`config.mk`:
```
export PLATFORM = ihp-sg13g2
export DESIGN_NAME = uart_rx
export DESIGN_NICKNAME = d
export VERILOG_FILES = /design/src/rtl/uart_pkg.sv /design/src/rtl/uart_baud_tick.sv /design/src/rtl/uart_rx.sv
export SDC_FILE = /design/constraint.sdc
export NUM_CORES = 1
export LEC_CHECK = 0
export ABC_CLOCK_PERIOD_IN_PS = 2300
export BUFFER_PORTS_ARGS = -buffer_cell sg13g2_buf_2
export CORE_UTILIZATION = 55
export DETAILED_ROUTE_END_ITERATION = 6
export MAX_ROUTING_LAYER = Metal4
export PLACE_DENSITY = 0.84
export SLEW_MARGIN = 15
export SYNTH_ARGS = -nofsm -noshare
export SYNTH_HDL_FRONTEND = slang
export SYNTH_SLANG_ARGS = --single-unit
```
`constraint.sdc`:
```
create_clock -name clk -period 2.3 [get_ports clk]
set_clock_uncertainty 0.2 [all_clocks]
set_input_delay 0 -clock clk [delete_from_list [all_inputs] [get_ports clk]]
set_output_delay 0 -clock clk [all_outputs]
set_load 0.05 [all_outputs]
```
`src/rtl/uart_pkg.sv`:
```
// rtl/uart_pkg.sv - shared UART constants: baud selects, divisors, frame shape, FSM states
package uart_pkg;

  localparam int DIV_SEL0   = 109;
  localparam int DIV_SEL1   = 54;
  localparam int DIV_SEL2   = 18;
  localparam int DIV_SEL3   = 9;
  localparam int OVERSAMPLE = 16;
  localparam int DATA_BITS  = 8;

  localparam int DIV_MAX = (DIV_SEL0 > DIV_SEL1) ?
                           ((DIV_SEL0 > DIV_SEL2) ? ((DIV_SEL0 > DIV_SEL3) ? DIV_SEL0 : DIV_SEL3)
                                                  : ((DIV_SEL2 > DIV_SEL3) ? DIV_SEL2 : DIV_SEL3))
                         : ((DIV_SEL1 > DIV_SEL2) ? ((DIV_SEL1 > DIV_SEL3) ? DIV_SEL1 : DIV_SEL3)
                                                  : ((DIV_SEL2 > DIV_SEL3) ? DIV_SEL2 : DIV_SEL3));
  localparam int DIV_W   = $clog2(DIV_MAX);

  localparam logic [1:0] BAUD_9600   = 2'b00;
  localparam logic [1:0] BAUD_19200  = 2'b01;
  localparam logic [1:0] BAUD_57600  = 2'b10;
  localparam logic [1:0] BAUD_115200 = 2'b11;

  typedef logic [2:0] uart_state_t;
  localparam uart_state_t ST_IDLE      = 3'd0;
  localparam uart_state_t ST_START     = 3'd1;
  localparam uart_state_t ST_DATA      = 3'd2;
  localparam uart_state_t ST_STOP      = 3'd3;
  localparam uart_state_t ST_WAIT_HIGH = 3'd4;

  // Terminal count (divisor minus one) for a baud select.
  function automatic logic [DIV_W-1:0] div_last(input logic [1:0] sel);
    case (sel)
      BAUD_9600:   div_last = DIV_W'(DIV_SEL0 - 1);
      BAUD_19200:  div_last = DIV_W'(DIV_SEL1 - 1);
      BAUD_57600:  div_last = DIV_W'(DIV_SEL2 - 1);
      default:     div_last = DIV_W'(DIV_SEL3 - 1);
    endcase
  endfunction

endpackage

```
`src/rtl/uart_baud_tick.sv`:
```
// rtl/uart_baud_tick.sv - oversample enable generator with divisor latched on restart
module uart_baud_tick
  import uart_pkg::*;
(
  input  logic       clk,
  input  logic       reset,
  input  logic [1:0] baud_sel,
  input  logic       restart,
  output logic       tick
);

  logic [DIV_W-1:0] div_q;
  logic [DIV_W-1:0] cnt;

  // Restart zeroes the phase so sampling lines up with the start-bit edge.
  always_ff @(posedge clk or negedge reset) begin
    if (!reset) begin
      div_q <= div_last(BAUD_9600);
      cnt   <= '0;
    end else if (restart) begin
      div_q <= div_last(baud_sel);
      cnt   <= '0;
    end else if (cnt == div_q) begin
      cnt   <= '0;
    end else begin
      cnt   <= cnt + 1'b1;
    end
  end

  assign tick = (cnt == div_q) && !restart;

endmodule

```
`src/rtl/uart_rx.sv`:
```
// rtl/uart_rx.sv - 8N1 UART receiver with 16x oversampling and selectable baud rate
module uart_rx
  import uart_pkg::*;
(
  input  logic                 clk,
  input  logic                 reset,
  input  logic [1:0]           baud_sel,
  input  logic                 rx,
  output logic [DATA_BITS-1:0] data,
  output logic                 data_valid,
  output logic                 frame_err,
  output logic                 busy
);

  localparam int OS_W  = $clog2(OVERSAMPLE);
  localparam int BIT_W = $clog2(DATA_BITS + 1);
  localparam logic [OS_W-1:0]  OS_LAST  = OS_W'(OVERSAMPLE - 1);
  localparam logic [OS_W-1:0]  OS_HALF  = OS_W'(OVERSAMPLE / 2 - 1);
  localparam logic [BIT_W-1:0] BIT_LAST = BIT_W'(DATA_BITS - 1);

  logic                 rx_meta;
  logic                 rx_s;
  logic [1:0]           fill_cnt;
  logic                 armed;
  uart_state_t          state;
  logic [OS_W-1:0]      os_cnt;
  logic [BIT_W-1:0]     bit_cnt;
  logic [DATA_BITS-1:0] shift;
  logic                 tick;
  logic                 restart;

  always_ff @(posedge clk or negedge reset) begin
    if (!reset) begin
      rx_meta <= 1'b1;
      rx_s    <= 1'b1;
    end else begin
      rx_meta <= rx;
      rx_s    <= rx_meta;
    end
  end

  // The synchroniser resets high, so the line must be seen genuinely high
  // before a low level may count as a start bit (e.g. reset in mid-frame).
  always_ff @(posedge clk or negedge reset) begin
    if (!reset) begin
      fill_cnt <= 2'd0;
      armed    <= 1'b0;
    end else begin
      if (fill_cnt != 2'd2) fill_cnt <= fill_cnt + 2'd1;
      if (fill_cnt == 2'd2 && rx_s) armed <= 1'b1;
    end
  end

  assign restart = (state == ST_IDLE) && armed && !rx_s;
  assign busy    = (state != ST_IDLE);

  uart_baud_tick u_tick (
    .clk      (clk),
    .reset    (reset),
    .baud_sel (baud_sel),
    .restart  (restart),
    .tick     (tick)
  );

  always_ff @(posedge clk or negedge reset) begin
    if (!reset) begin
      state      <= ST_IDLE;
      os_cnt     <= '0;
      bit_cnt    <= '0;
      shift      <= '0;
      data       <= '0;
      data_valid <= 1'b0;
      frame_err  <= 1'b0;
    end else begin
      data_valid <= 1'b0;
      frame_err  <= 1'b0;
      case (state)
        ST_IDLE: begin
          if (restart) begin
            state  <= ST_START;
            os_cnt <= '0;
          end
        end
        ST_START: begin
          if (tick) begin
            if (os_cnt == OS_HALF) begin
              os_cnt  <= '0;
              bit_cnt <= '0;
              state   <= rx_s ? ST_IDLE : ST_DATA;
            end else begin
              os_cnt <= os_cnt + 1'b1;
            end
          end
        end
        ST_DATA: begin
          if (tick) begin
            if (os_cnt == OS_LAST) begin
              os_cnt  <= '0;
              shift   <= {rx_s, shift[DATA_BITS-1:1]};
              bit_cnt <= bit_cnt + 1'b1;
              if (bit_cnt == BIT_LAST) state <= ST_STOP;
            end else begin
              os_cnt <= os_cnt + 1'b1;
            end
          end
        end
        ST_STOP: begin
          if (tick) begin
            if (os_cnt == OS_LAST) begin
              os_cnt <= '0;
              data   <= shift;
              if (rx_s) begin
                data_valid <= 1'b1;
                state      <= ST_IDLE;
              end else begin
                frame_err <= 1'b1;
                state     <= ST_WAIT_HIGH;
              end
            end else begin
              os_cnt <= os_cnt + 1'b1;
            end
          end
        end
        ST_WAIT_HIGH: begin
          if (rx_s) state <= ST_IDLE;
        end
        default: state <= ST_IDLE;
      endcase
    end
  end

endmodule
```
# [Yosys cells after proc, flatten, opt, wreduce, memory -nomap -nowiden]
# Cells that the tools add are included.
# W data, S select, Z words.
[word_totals] regBits=48 wordCells=90
[op_classes] n_addsub=4 eq_ne=22 mux=34 reduce_logical=17
[ops] op="$mux W4" n=9
[ops] op="$mux W3" n=10
[ops] op="$pmux W7 S3" n=1
[ops] op="$ne A2 B2 Y1 const B" n=9
[ops] op="$pmux W3 S5" n=1
[ops] op="$mux W7" n=2
[ops] op="$pmux W4 S3" n=1
[ops] op="$reduce_and A9 Y1" n=1
[ops] op="$add A4 B1 Y4 const B" n=2
[ops] op="$eq A4 B3 Y1 const B" n=2
[ops] op="$mux W1" n=8
[ops] op="$pmux W4 S2" n=1
[ops] op="$add A7 B1 Y7 const B" n=1
[ops] op="$eq A7 B7 Y1" n=1
[ops] op="$eq A3 B2 Y1 const B" n=2
[ops] op="$reduce_and A3 Y1" n=2
[ops] op="$reduce_bool A3 Y1" n=2
[ops] op="$reduce_and A5 Y1" n=1
[ops] op="$eq A2 B2 Y1 const B" n=2
[ops] op="$eq A4 B4 Y1 const B" n=1
[ops] op="$logic_and A1 B1 Y1" n=4
[ops] op="$ne A2 B1 Y1 const B" n=2
[ops] op="$reduce_and A4 Y1" n=1
[ops] op="$eq A3 B1 Y1 const B" n=1
[ops] op="9 further kinds" n=10

# [Longest topological paths before layout]
# Gate-level depths: netlist (run 1).
[depth] depth_word=7 ltp_mapped=7

# [Hierarchy]
# A second synthesis (run 1) with hierarchy kept.
[hier_totals] hier_cells=188 area_unflattened_um2=3777.5
[modules_own_cells] module="uart_rx" n_inst=1 cells_each=137 area_each_um2=2817.7
[modules_own_cells] module="uart_baud_tick" n_inst=1 cells_each=51 area_each_um2=959.8

# [Worst setup path before layout (run 1)]
# Ideal clock, no wire load.
[synth_path] path_type="register -> register" startpoint="register u_tick.cnt[0]" endpoint="register bit_cnt[1]" setup_ns=0.123 t_arrival_ns=0.954 required_time_ns=1.977 slack_ns=1.024 stages_incl_launch_ff=8 n_path_buf=1 synth_period_minus_slack_ns=1.276 path_cell_list="dfrbpq_1 > or2_1 > o21ai_1 > and3_2 > buf_8 > nand3_1 > o21ai_1 > o21ai_1"
[synth_between] elab_chain_cells=4
[synth_lines] element="start, declared" line_no="uart_baud_tick.sv:13" source="logic [DIV_W-1:0] cnt;"
[synth_lines] element="start signal, assigned" line_no="uart_baud_tick.sv:26" source="cnt <= cnt + 1'b1;"
[synth_lines] element="$eq A7 B7 Y1 *" line_no="uart_baud_tick.sv:30" source="assign tick = (cnt == div_q) && !restart;"
[synth_lines] element="$logic_and A1 B1 Y1 *" line_no="uart_baud_tick.sv:30"
[synth_lines] element="$ne A2 B2 Y1 (no source line)"
[synth_lines] element="$reduce_and A5 Y1 (no source line) *"
[synth_lines] element="end signal, assigned" line_no="uart_rx.sv:100" source="bit_cnt <= bit_cnt + 1'b1;"
[synth_lines] element="end, declared" line_no="uart_rx.sv:27" source="logic [BIT_W-1:0] bit_cnt;"
# Every way passes the cells marked *; elsewhere a longest branch is shown, timed or not.
# A chain may end at the register's enable or synchronous reset.

# [Worst setup path after layout (run 1)]
[layout_path] startpoint="register state[1]" endpoint="register u_tick.div_q[6]"
[layout_between] elab_chain_cells=3
[layout_lines] element="start, declared" line_no="uart_rx.sv:25" source="uart_state_t state;"
[layout_lines] element="start signal, assigned" line_no="uart_rx.sv:89" source="state <= rx_s ? ST_IDLE : ST_DATA;"
[layout_lines] element="$logic_not A3 Y1" line_no="uart_rx.sv:54" source="assign restart = (state == ST_IDLE) && armed && !rx_s;"
[layout_lines] element="$logic_and A1 B1 Y1 (2 in series)" line_no="uart_rx.sv:54"
[layout_lines] element="end signal, assigned" line_no="uart_baud_tick.sv:18" source="div_q <= div_last(BAUD_9600);"
[layout_lines] element="end signal, assigned" line_no="uart_baud_tick.sv:21" source="div_q <= div_last(baud_sel);"
[layout_lines] element="end, declared" line_no="uart_baud_tick.sv:12" source="logic [DIV_W-1:0] div_q;"
# Every way passes these cells.

==> results.ini, run 1 <==
[cells_and_area]
layout_common_cells = dfrbpq_1, nor2_1, mux2_1
final_common_cell = dfrbpq_1
drive_gt1_frac = 0.125
nets = 236
final-seq-area_mm2 = 0.00220
multi_input_area_mm2 = 0.00146
syn_to_final_growth_pct = 9.94
final-instance-count-excl-fill = 232
antennaDiodeCount = 0
fill_cells = 328

[worst_setup_path]
worst-path-max-fanout = 7
cp_data_arrival_time_ns = 1.48
cp_cell_sequence = or2_1 > or2_1 > nor2_1 > o21ai_1 > dlygate4sd3_1 > o21ai_1
slowest_stage = dlygate4sd3_1
end_kind = flop
slowest_delay_ns = 0.39
required_ns = 2.19
crit_path_start_kind = flop
path_class = flop to flop

[place]
gp_congestion = 0.559
portBuffers = 15
hpwlAfterDp_um = 3880
dp.cells = 215

[floorplanning]
tap_cells = 0
chipWidth_um = 118
row_count = 21
die_h_um = 118
core_mm2 = 0.00655
start_util = 0.576
die_area_mm2 = 0.0139
io_pins = 16

[logic_synthesis]
syn_avg_cell_area_um2 = 19.5
yosysUniqueCellTypes = 29
syn_inst = 194
yosysTopAreaCell = dfrbpq_1
synth_top_area_frac = 0.584
syn-cell-area_mm2 = 0.00378
ys_ff_latch = 45
ys_seq_area_frac = 0.584
syn-num-nets = 199
ys_warn_count = 1
synth.area.top_cells = dfrbpq_1, mux2_1, nor2_1

[power_and_ir_drop]
power.leakage_nw = 173
powerDensity_mw_per_mm2 = 434
vdd_ir_drop_max_mv = 2.76

[sta]
holdWs_ns = 0.00119
maxSlewHeadroom = 0.905
period_share = 0.690
hold_violations = 0
finalSetupViolCount = 0
drv_slew = 0
grt_setup_unrepaired = false
worstMarginPinSlew_ns = 0.239
drv_fanout = 0
setup_tns_ns = 0
fin_crit_ns = 1.59
max_freq_mhz = 630

[clocking]
htreeDepth = 3
cts_tree = built
clk_path_buf_depth = 2
numCtsBuffers = 9
worstSkewPairLatency_ns = 0.21
cts_resized = 0
cts_sinks = 45
cts.reportedPaths.clkPinSlew_ns = 0.04
ctsRootBufferMaster = buf_4

[routing]
first_iter_violations = 57
drcViolationCount = 0
dr_wl_metal4_um = 61
dr.pass1.iters = 4
drt_wl_total_um = 5130
wl_metal3_um = 2090
vias_per_cell = 6.13
wl_per_cell_um = 22.1
wl_metal2_um = 2980
via_count = 1423
ant_nets = 0

[grt]
antenna_found_initial = 0
grt_pass1_wl_um = 8820
track_usage = 0.0766
grt_overflow = 0
grt_max_degree = 9
grt_pass1_vias = 1471

[outcome]
status = finished clean

[hold_path]
hold_class = flop to flop

[flow_run]
maxCapViolations = 0

[cell families after synthesis]
kind of cell | after synthesis | share of synthesized area
AO/OA/AOI/OAI | 25 | 0.0648
XOR/XNOR | 10 | 0.0384
buffers and inverters | 13 | 0.0303
flip-flops | 45 | 0.584
multiplexers | 19 | 0.0913
AND/OR/NAND/NOR | 82 | 0.192
[state kept, by name (all words and copies together), names as in the netlist]
register and flops:
shift 8, rx_meta 1, u_tick.div_q 4, armed 1, os_cnt 4, state 3
data_valid 1, u_tick.cnt 7, frame_err 1, data 8, bit_cnt 4, fill_cnt 2
rx_s 1
[path summary, 6_finish.rpt]
path | start | end | slack [ns] | cells past startpoint
setup / recovery | state[1] | u_tick.div_q[6] | 0.71 | 6
hold / removal | rx_meta | rx_s | 0.001 | 0
setup reg to reg | state[1] | u_tick.div_q[6] | 0.71 | 6
hold reg to reg | rx_meta | rx_s | 0.001 | 0
max in group asynchronous | reset | bit_cnt[1] | 1.23 | 4
min in group asynchronous | reset | fill_cnt[0] | 0.16 | 2
[where the power goes]
group / internal (mW) / switching [mW]
Combinational: 0.109 / 0.109
Clock: 0.148 / 0.162
Sequential: 1.20 / 0.0701
Total: 1.46 / 0.341
[Yosys cell counts]
master     n
dfrbpq_1  45
nor2_1    24
mux2_1    19
nand3_1   14
o21ai_1   14
nand2_1   10
inv_1      7
a21oi_1    5
and2_1     5
nor3_1     5
xnor2_1    5
xor2_1     5
a21o_1     4
nand2b_1   4
nand4_1    4
nor2b_1    4
or2_1      3
a22oi_1    2
buf_1      2
buf_4      2
nand3b_1   2
or2_2      2
and3_1     1
and3_2     1
and4_1     1
buf_2      1
buf_8      1
nor2b_2    1
nor3_2     1
[through the flow]
step                setup WS, ns  total power, mW  area [um2]   util
floorplan                   1.02             1.44        3780      -
global placement           0.827             1.49        3920  0.599
detailed placement         0.771             1.50        3920  0.599
CTS                        0.709             1.81        4150  0.634
global route               0.604             1.87        4150  0.634
finish                     0.714             1.80        4150  0.634
[layer usage]
layer	global-route usage	vias to the layer above	share of wire
Metal5	-	-	0
Metal3	0.0776	19	0.41
Metal1	-	774	-
Metal4	0	0	0.012
Metal2	0.152	630	0.58
[critical path: cells and delay by family (launching register included)]
kind	cells	cell delay (ns)
compound gates	2	0.12
buf+inv	1	0.39
flops	1	0.25
simple gates	3	0.51
[timing repair]
item	4_1_cts	5_1_grt
setup endpoints to repair	0	0
endpoints found under the hold margin	13	0
setup buffers	0	0
hold buffers	5	0
[layout make-up]
class / instances / share of cell area
clock buffers: 9 / 0.0315
repair buffers: 32 / 0.0734
clock inverters: 3 / 0.00393
flip-flops and latches: 45 / 0.531
multi-input cells: 136 / 0.351
inverters: 7 / 0.00917
Note: power is estimated with default switching activity, not from simulation.
==> run 2: changes to the inputs <==
--- a/config.mk
+++ b/config.mk
@@ -5,7 +5,7 @@
 export SDC_FILE = /design/constraint.sdc
 export NUM_CORES = 1
 export LEC_CHECK = 0
-export ABC_CLOCK_PERIOD_IN_PS = 2300
+export ABC_CLOCK_PERIOD_IN_PS = 1550
 export BUFFER_PORTS_ARGS = -buffer_cell sg13g2_buf_2
 export CORE_UTILIZATION = 55
 export DETAILED_ROUTE_END_ITERATION = 6
==> constraint.sdc (replaced) <==
create_clock -name clk -period 1.55 [get_ports clk]
set_clock_uncertainty 0.2 [all_clocks]
set_input_delay 0 -clock clk [delete_from_list [all_inputs] [get_ports clk]]
set_output_delay 0 -clock clk [all_outputs]
set_load 0.05 [all_outputs]
==> results.ini, run 2 (same netlist as run 1, synthesis figures left out) <==
[sta]
drv_fanout = 0  ; unchanged
drv_slew = 0  ; unchanged
finalSetupViolCount = 0  ; unchanged
hold_violations = 0  ; unchanged
period_share = 0.938  ; +0.248
worstMarginPinSlew_ns = 0.237  ; -0.00256 ns
grt_setup_unrepaired = false
fin_crit_ns = 1.45  ; -0.133 ns
max_freq_mhz = 688  ; +9.1%
finalWorstSetupSlack_ns = 0.0964  ; -0.617 ns
maxSlewHeadroom = 0.906  ; +0.00102
setup_tns_ns = 0  ; unchanged

[hold_path]
hold_class = primary input to flop

[floorplanning]
row_count = 21  ; unchanged
tap_cells = 0  ; unchanged
chipWidth_um = 118  ; unchanged
die_area_mm2 = 0.0139  ; unchanged
die_h_um = 118  ; unchanged
io_pins = 16  ; unchanged
start_util = 0.576  ; unchanged
core_mm2 = 0.00655  ; unchanged

[routing]
wl_per_cell_um = 23.3  ; +5.3%
drt_wl_total_um = 5450  ; +6.2%
ant_nets = 0  ; unchanged
dr.pass1.iters = 4  ; unchanged
wl_metal2_um = 3150  ; +5.6%
drcViolationCount = 0  ; unchanged
via_count = 1475  ; +3.7%
wl_metal3_um = 2190  ; +4.7%
first_iter_violations = 108  ; +89%
dr_wl_metal4_um = 115  ; +89%
vias_per_cell = 6.30  ; +2.8%

[clocking]
clk_path_buf_depth = 2  ; unchanged
htreeDepth = 3  ; unchanged
cts.reportedPaths.clkPinSlew_ns = 0.05  ; about the same
cts_sinks = 45  ; unchanged
numCtsBuffers = 9  ; unchanged
ctsRootBufferMaster = buf_4
worstSkewPairLatency_ns = 0.23  ; +0.02 ns
cts_tree = built

[power_and_ir_drop]
p_sw_mw = 0.520  ; +52%
power.internal_mw = 2.17  ; +48%
p_clk_frac = 0.171  ; about the same
vdd_ir_drop_max_mv = 4.95  ; +79%
swShare = 0.193  ; +0.00410
power_frac_seq = 0.707  ; about the same
power.leakage_nw = 173  ; +0.31%
p_comb_frac = 0.121  ; about the same
powerDensity_mw_per_mm2 = 641  ; +48%

[worst_setup_path]
crit_path_start_kind = flop
end_kind = flop
worst-path-max-fanout = 8  ; +1
path_class = flop to flop
cp_data_arrival_time_ns = 1.36  ; -0.12 ns
required_ns = 1.46  ; -0.73 ns

[grt]
grt_max_degree = 9  ; unchanged
antenna_found_initial = 0  ; unchanged
grt_pass1_vias = 1531  ; +4.1%
track_usage = 0.0841  ; +0.00749
grt_overflow = 0  ; unchanged
grt_pass1_wl_um = 9220  ; +4.6%

[place]
gp_congestion = 0.557  ; -0.41%
hpwlAfterDp_um = 4100  ; +5.6%
dpl_cell_area_mm2 = 0.00394  ; +0.32%
place_ws_ns = 0.0795  ; -0.692 ns
portBuffers = 15  ; unchanged

[cells_and_area]
fin_area_mm2 = 0.00419  ; +0.87%
final_common_cell = dfrbpq_1
syn_to_final_growth_pct = 10.9
layout_common_cells = dfrbpq_1, nor2_1, mux2_1, buf_2
utilization = 0.639  ; +0.00554
antennaDiodeCount = 0  ; unchanged
reg_top3 = data (8), shift (8), u_tick.cnt (7)
drive_gt1_frac = 0.150  ; +0.0246
nets = 238  ; +0.85%

[flow_run]
maxCapViolations = 0  ; unchanged

[outcome]
status = finished clean

run 2: changes by cell type in the layout (fill, tap and decap cells not counted):
cell,change
buf_1,-4
buf_2,+4
buf_4,+2
run 2: worst max-delay path, cell delays in order, from the launching register on:
cell and delay, ns:
dfrbpq_1 0.23, or2_1 0.13, o21ai_1 0.11, and3_2 0.21, nand4_1 0.13, buf_2 0.17, mux2_1 0.16
run 2: repair_timing:
item                                   CTS  global route
gates resized for setup                  0             3
setup endpoints to repair                0            18
endpoints found under the hold margin   23             0
setup buffers                            0             1
hold buffers                             5             0
run 2: metrics by stage:
stage               power (mW)  hold slack, ns  instances
floorplan                 2.13          -0.149        194
global placement          2.21         -0.0907        216
detailed placement        2.24         -0.0855        216
CTS                       2.70          0.0304        233
global route              2.82          0.0210        234
finish                    2.69          0.0393        234
run 2: layout make-up:
class / instances / area (um2)
timing repair buffer: 34 / 341
clock buffer: 9 / 131
inverter: 7 / 38.1
clock inverter: 3 / 16.3
fill: 314 / 2360
multi-input combinational: 136 / 1460
sequential: 45 / 2200
run 2: power by group through the flow:
stage               clock [mW]  combinational [mW]  sequential, mW
floorplan                    0               0.251            1.88
global placement             0               0.296            1.91
detailed placement           0               0.315            1.92
CTS                      0.472               0.325            1.90
global route             0.527               0.367            1.92
finish                   0.461               0.326            1.90
run 2: routing by layer:
layer	vias up	share of wire	global-route usage
Metal5	-	0	-
Metal2	669	0.58	0.160
Metal1	779	-	-
Metal4	0	0.021	0
Metal3	27	0.40	0.0902
run 2: path summary, 6_finish.rpt:
| path | startpoint | endpoint | slack (ns) | cells past startpoint |
|---|---|---|---|---|
| hold reg to reg | fill_cnt[1] | fill_cnt[0] | 0.08 | 1 |
| max in group asynchronous | reset | u_tick.div_q[5] | 0.51 | 4 |
| min in group asynchronous | reset | rx_meta | 0.16 | 2 |
| hold / removal | rx | rx_meta | 0.04 | 3 |
| setup reg to reg | u_tick.cnt[0] | shift[4] | 0.1 | 6 |
| setup / recovery | u_tick.cnt[0] | shift[4] | 0.1 | 6 |
==> run 3: changes to the inputs <==
--- a/config.mk
+++ b/config.mk
@@ -5,12 +5,13 @@
 export SDC_FILE = /design/constraint.sdc
 export NUM_CORES = 1
 export LEC_CHECK = 0
-export ABC_CLOCK_PERIOD_IN_PS = 1550
+export ABC_CLOCK_PERIOD_IN_PS = 1300
 export BUFFER_PORTS_ARGS = -buffer_cell sg13g2_buf_2
-export CORE_UTILIZATION = 55
+export CORE_UTILIZATION = 53
 export DETAILED_ROUTE_END_ITERATION = 6
 export MAX_ROUTING_LAYER = Metal4
 export PLACE_DENSITY = 0.84
+export REMOVE_ABC_BUFFERS = 1
 export SLEW_MARGIN = 15
 export SYNTH_ARGS = -nofsm -noshare
 export SYNTH_HDL_FRONTEND = slang
==> constraint.sdc (replaced) <==
create_clock -name clk -period 1.3 [get_ports clk]
set_clock_uncertainty 0.2 [all_clocks]
set_input_delay 0 -clock clk [delete_from_list [all_inputs] [get_ports clk]]
set_output_delay 0 -clock clk [all_outputs]
set_load 0.05 [all_outputs]
==> results.ini, run 3 (same netlist as run 1, synthesis figures left out) <==
[flow_run]
maxCapViolations = 0  ; unchanged

[grt]
grt_max_degree = 9  ; unchanged
grt_overflow = 0  ; unchanged
track_usage = 0.0861  ; +0.00199
antenna_found_initial = 0  ; unchanged
grt_pass1_wl_um = 9710  ; +5.3%
grt_pass1_vias = 1617  ; +5.6%

[outcome]
status = finished, violations left
violations = negative setup slack

[cells_and_area]
reg_top3 = data (8), shift (8), u_tick.cnt (7)
antennaDiodeCount = 0  ; unchanged
drive_gt1_frac = 0.198  ; +0.0482
layout_common_cells = dfrbpq_1, buf_1, nor2_1
final-instance-count-excl-fill = 268  ; +15%
fin_area_mm2 = 0.00453  ; +8.2%
nets = 272  ; +14%
fill_cells = 312  ; -0.64%
syn_to_final_growth_pct = 20.0
final_common_cell = dfrbpq_1

[sta]
period_share = 1.06  ; +0.123
hold_violations = 0  ; unchanged
finalWorstSetupSlack_ns = -0.0786  ; -0.175 ns
holdWs_ns = 0.0343  ; -0.00499 ns
fin_crit_ns = 1.38  ; -0.0750 ns
drv_slew = 0  ; unchanged
drv_fanout = 0  ; unchanged
worstMarginPinSlew_ns = 0.188  ; -0.0483 ns
finalSetupViolCount = 22  ; +22
maxSlewHeadroom = 0.925  ; +0.0193
grt_setup_unrepaired = true
max_freq_mhz = 725  ; +5.4%

[power_and_ir_drop]
vdd_ir_drop_max_mv = 3.60  ; -27%
powerDensity_mw_per_mm2 = 740  ; +15%
power.leakage_nw = 162  ; -6.2%
p_total_mw = 3.35  ; +25%

[worst_setup_path]
worst-path-max-fanout = 8  ; unchanged
crit_path_start_kind = flop
cp_data_arrival_time_ns = 1.29  ; -0.07 ns
required_ns = 1.21  ; -0.25 ns
path_class = flop to flop
end_kind = flop

[routing]
ant_nets = 0  ; unchanged
drt_wl_total_um = 5850  ; +7.4%
first_iter_violations = 121  ; +12%
vias_per_cell = 5.93  ; -5.9%
drcViolationCount = 0  ; unchanged
wl_per_cell_um = 21.8  ; -6.2%
via_count = 1590  ; +7.8%
dr.pass1.iters = 4  ; unchanged

[floorplanning]
start_util = 0.567  ; -0.00988
tap_cells = 0  ; unchanged
die_h_um = 119  ; +1.3%
chipWidth_um = 119  ; +1.3%
core_mm2 = 0.00667  ; +1.7%
row_count = 21  ; unchanged
die_area_mm2 = 0.0143  ; +2.6%
io_pins = 16  ; unchanged

[clocking]
clk_path_buf_depth = 2  ; unchanged
htreeDepth = 3  ; unchanged
cts_tree = built
cts_sinks = 45  ; unchanged
numCtsBuffers = 9  ; unchanged
ctsRootBufferMaster = buf_4
worstSkewPairLatency_ns = 0.23  ; about the same
cts.reportedPaths.clkPinSlew_ns = 0.04  ; about the same

[place]
place_ws_ns = -0.0779  ; -0.157 ns
dpl_cell_area_mm2 = 0.00419  ; +6.5%
gp_congestion = 0.554  ; -0.56%
dp.cells = 247  ; +14%
portBuffers = 15  ; unchanged
hpwlAfterDp_um = 4240  ; +3.6%

[hold_path]
hold_class = primary input to flop

[run 3: changes by cell type in the layout (fill, tap and decap cells not counted), moves of 2 or more]
cell and change:
buf_8 +2, nor2_2 +4, buf_1 +31, a21oi_2 +3
dfrbpq_2 +3, nand2_1 -4, nor2_1 -4, nand2_2 +4
a21oi_1 -3, dfrbpq_1 -3
[run 3: area by class of cell]
class                      count  area (um2)  share of cell area
clock buffer                   9         131              0.0288
clock inverter                 3        16.3             0.00360
inverter                       7        38.1             0.00840
multi-input combinational    136        1510               0.333
sequential                    45        2210               0.487
timing repair buffer          68         628               0.138
[run 3: worst max-delay path, cell delays in order (launching register included)]
cell and delay, ns:
dfrbpq_2 0.19, or2_1 0.10, o21ai_1 0.13, and3_2 0.20
nand4_1 0.15, buf_4 0.15, mux2_1 0.14
[run 3: timing repair]
item,in CTS,in global routing
gates cloned,0,0
resized for setup,5,13
pin swaps,11,6
hold buffers,5,0
hold endpoints to repair,31,0
setup buffers,3,2
endpoints found under the setup margin,27,34
[run 3: through the flow]
stage                     TNS [ns]  utilization
after floorplan              -4.34            -
after global placement      -0.183        0.629
after detailed placement     -1.23        0.629
after CTS                    -1.21        0.669
after global routing         -3.65        0.680
final                        -1.20        0.680
[run 3: final timing paths]
check                              start  slack [ns]     endpoint  cells after the start
min                                   rx        0.03      rx_meta                      3
min in group asynchronous          reset        0.28    os_cnt[3]                      3
max reg2reg                u_tick.cnt[0]       -0.08     shift[5]                      6
min reg2reg                  fill_cnt[1]        0.08  fill_cnt[0]                      1
max in group asynchronous          reset        0.41      rx_meta                      4
max                        u_tick.cnt[0]       -0.08     shift[5]                      6
[run 3: power breakdown]
part	internal, mW	switching [mW]
logic	0.289	0.283
registers	2.14	0.0936
clock network	0.261	0.292
[run 3: per-layer routing]
metal | global-route usage | wire length, um | vias up
Metal1 | - | - | 848
Metal2 | 0.172 | 3270 | 711
Metal3 | 0.0858 | 2360 | 31
Metal4 | 0.000333 | 228 | 0
Metal5 | - | 0 | -
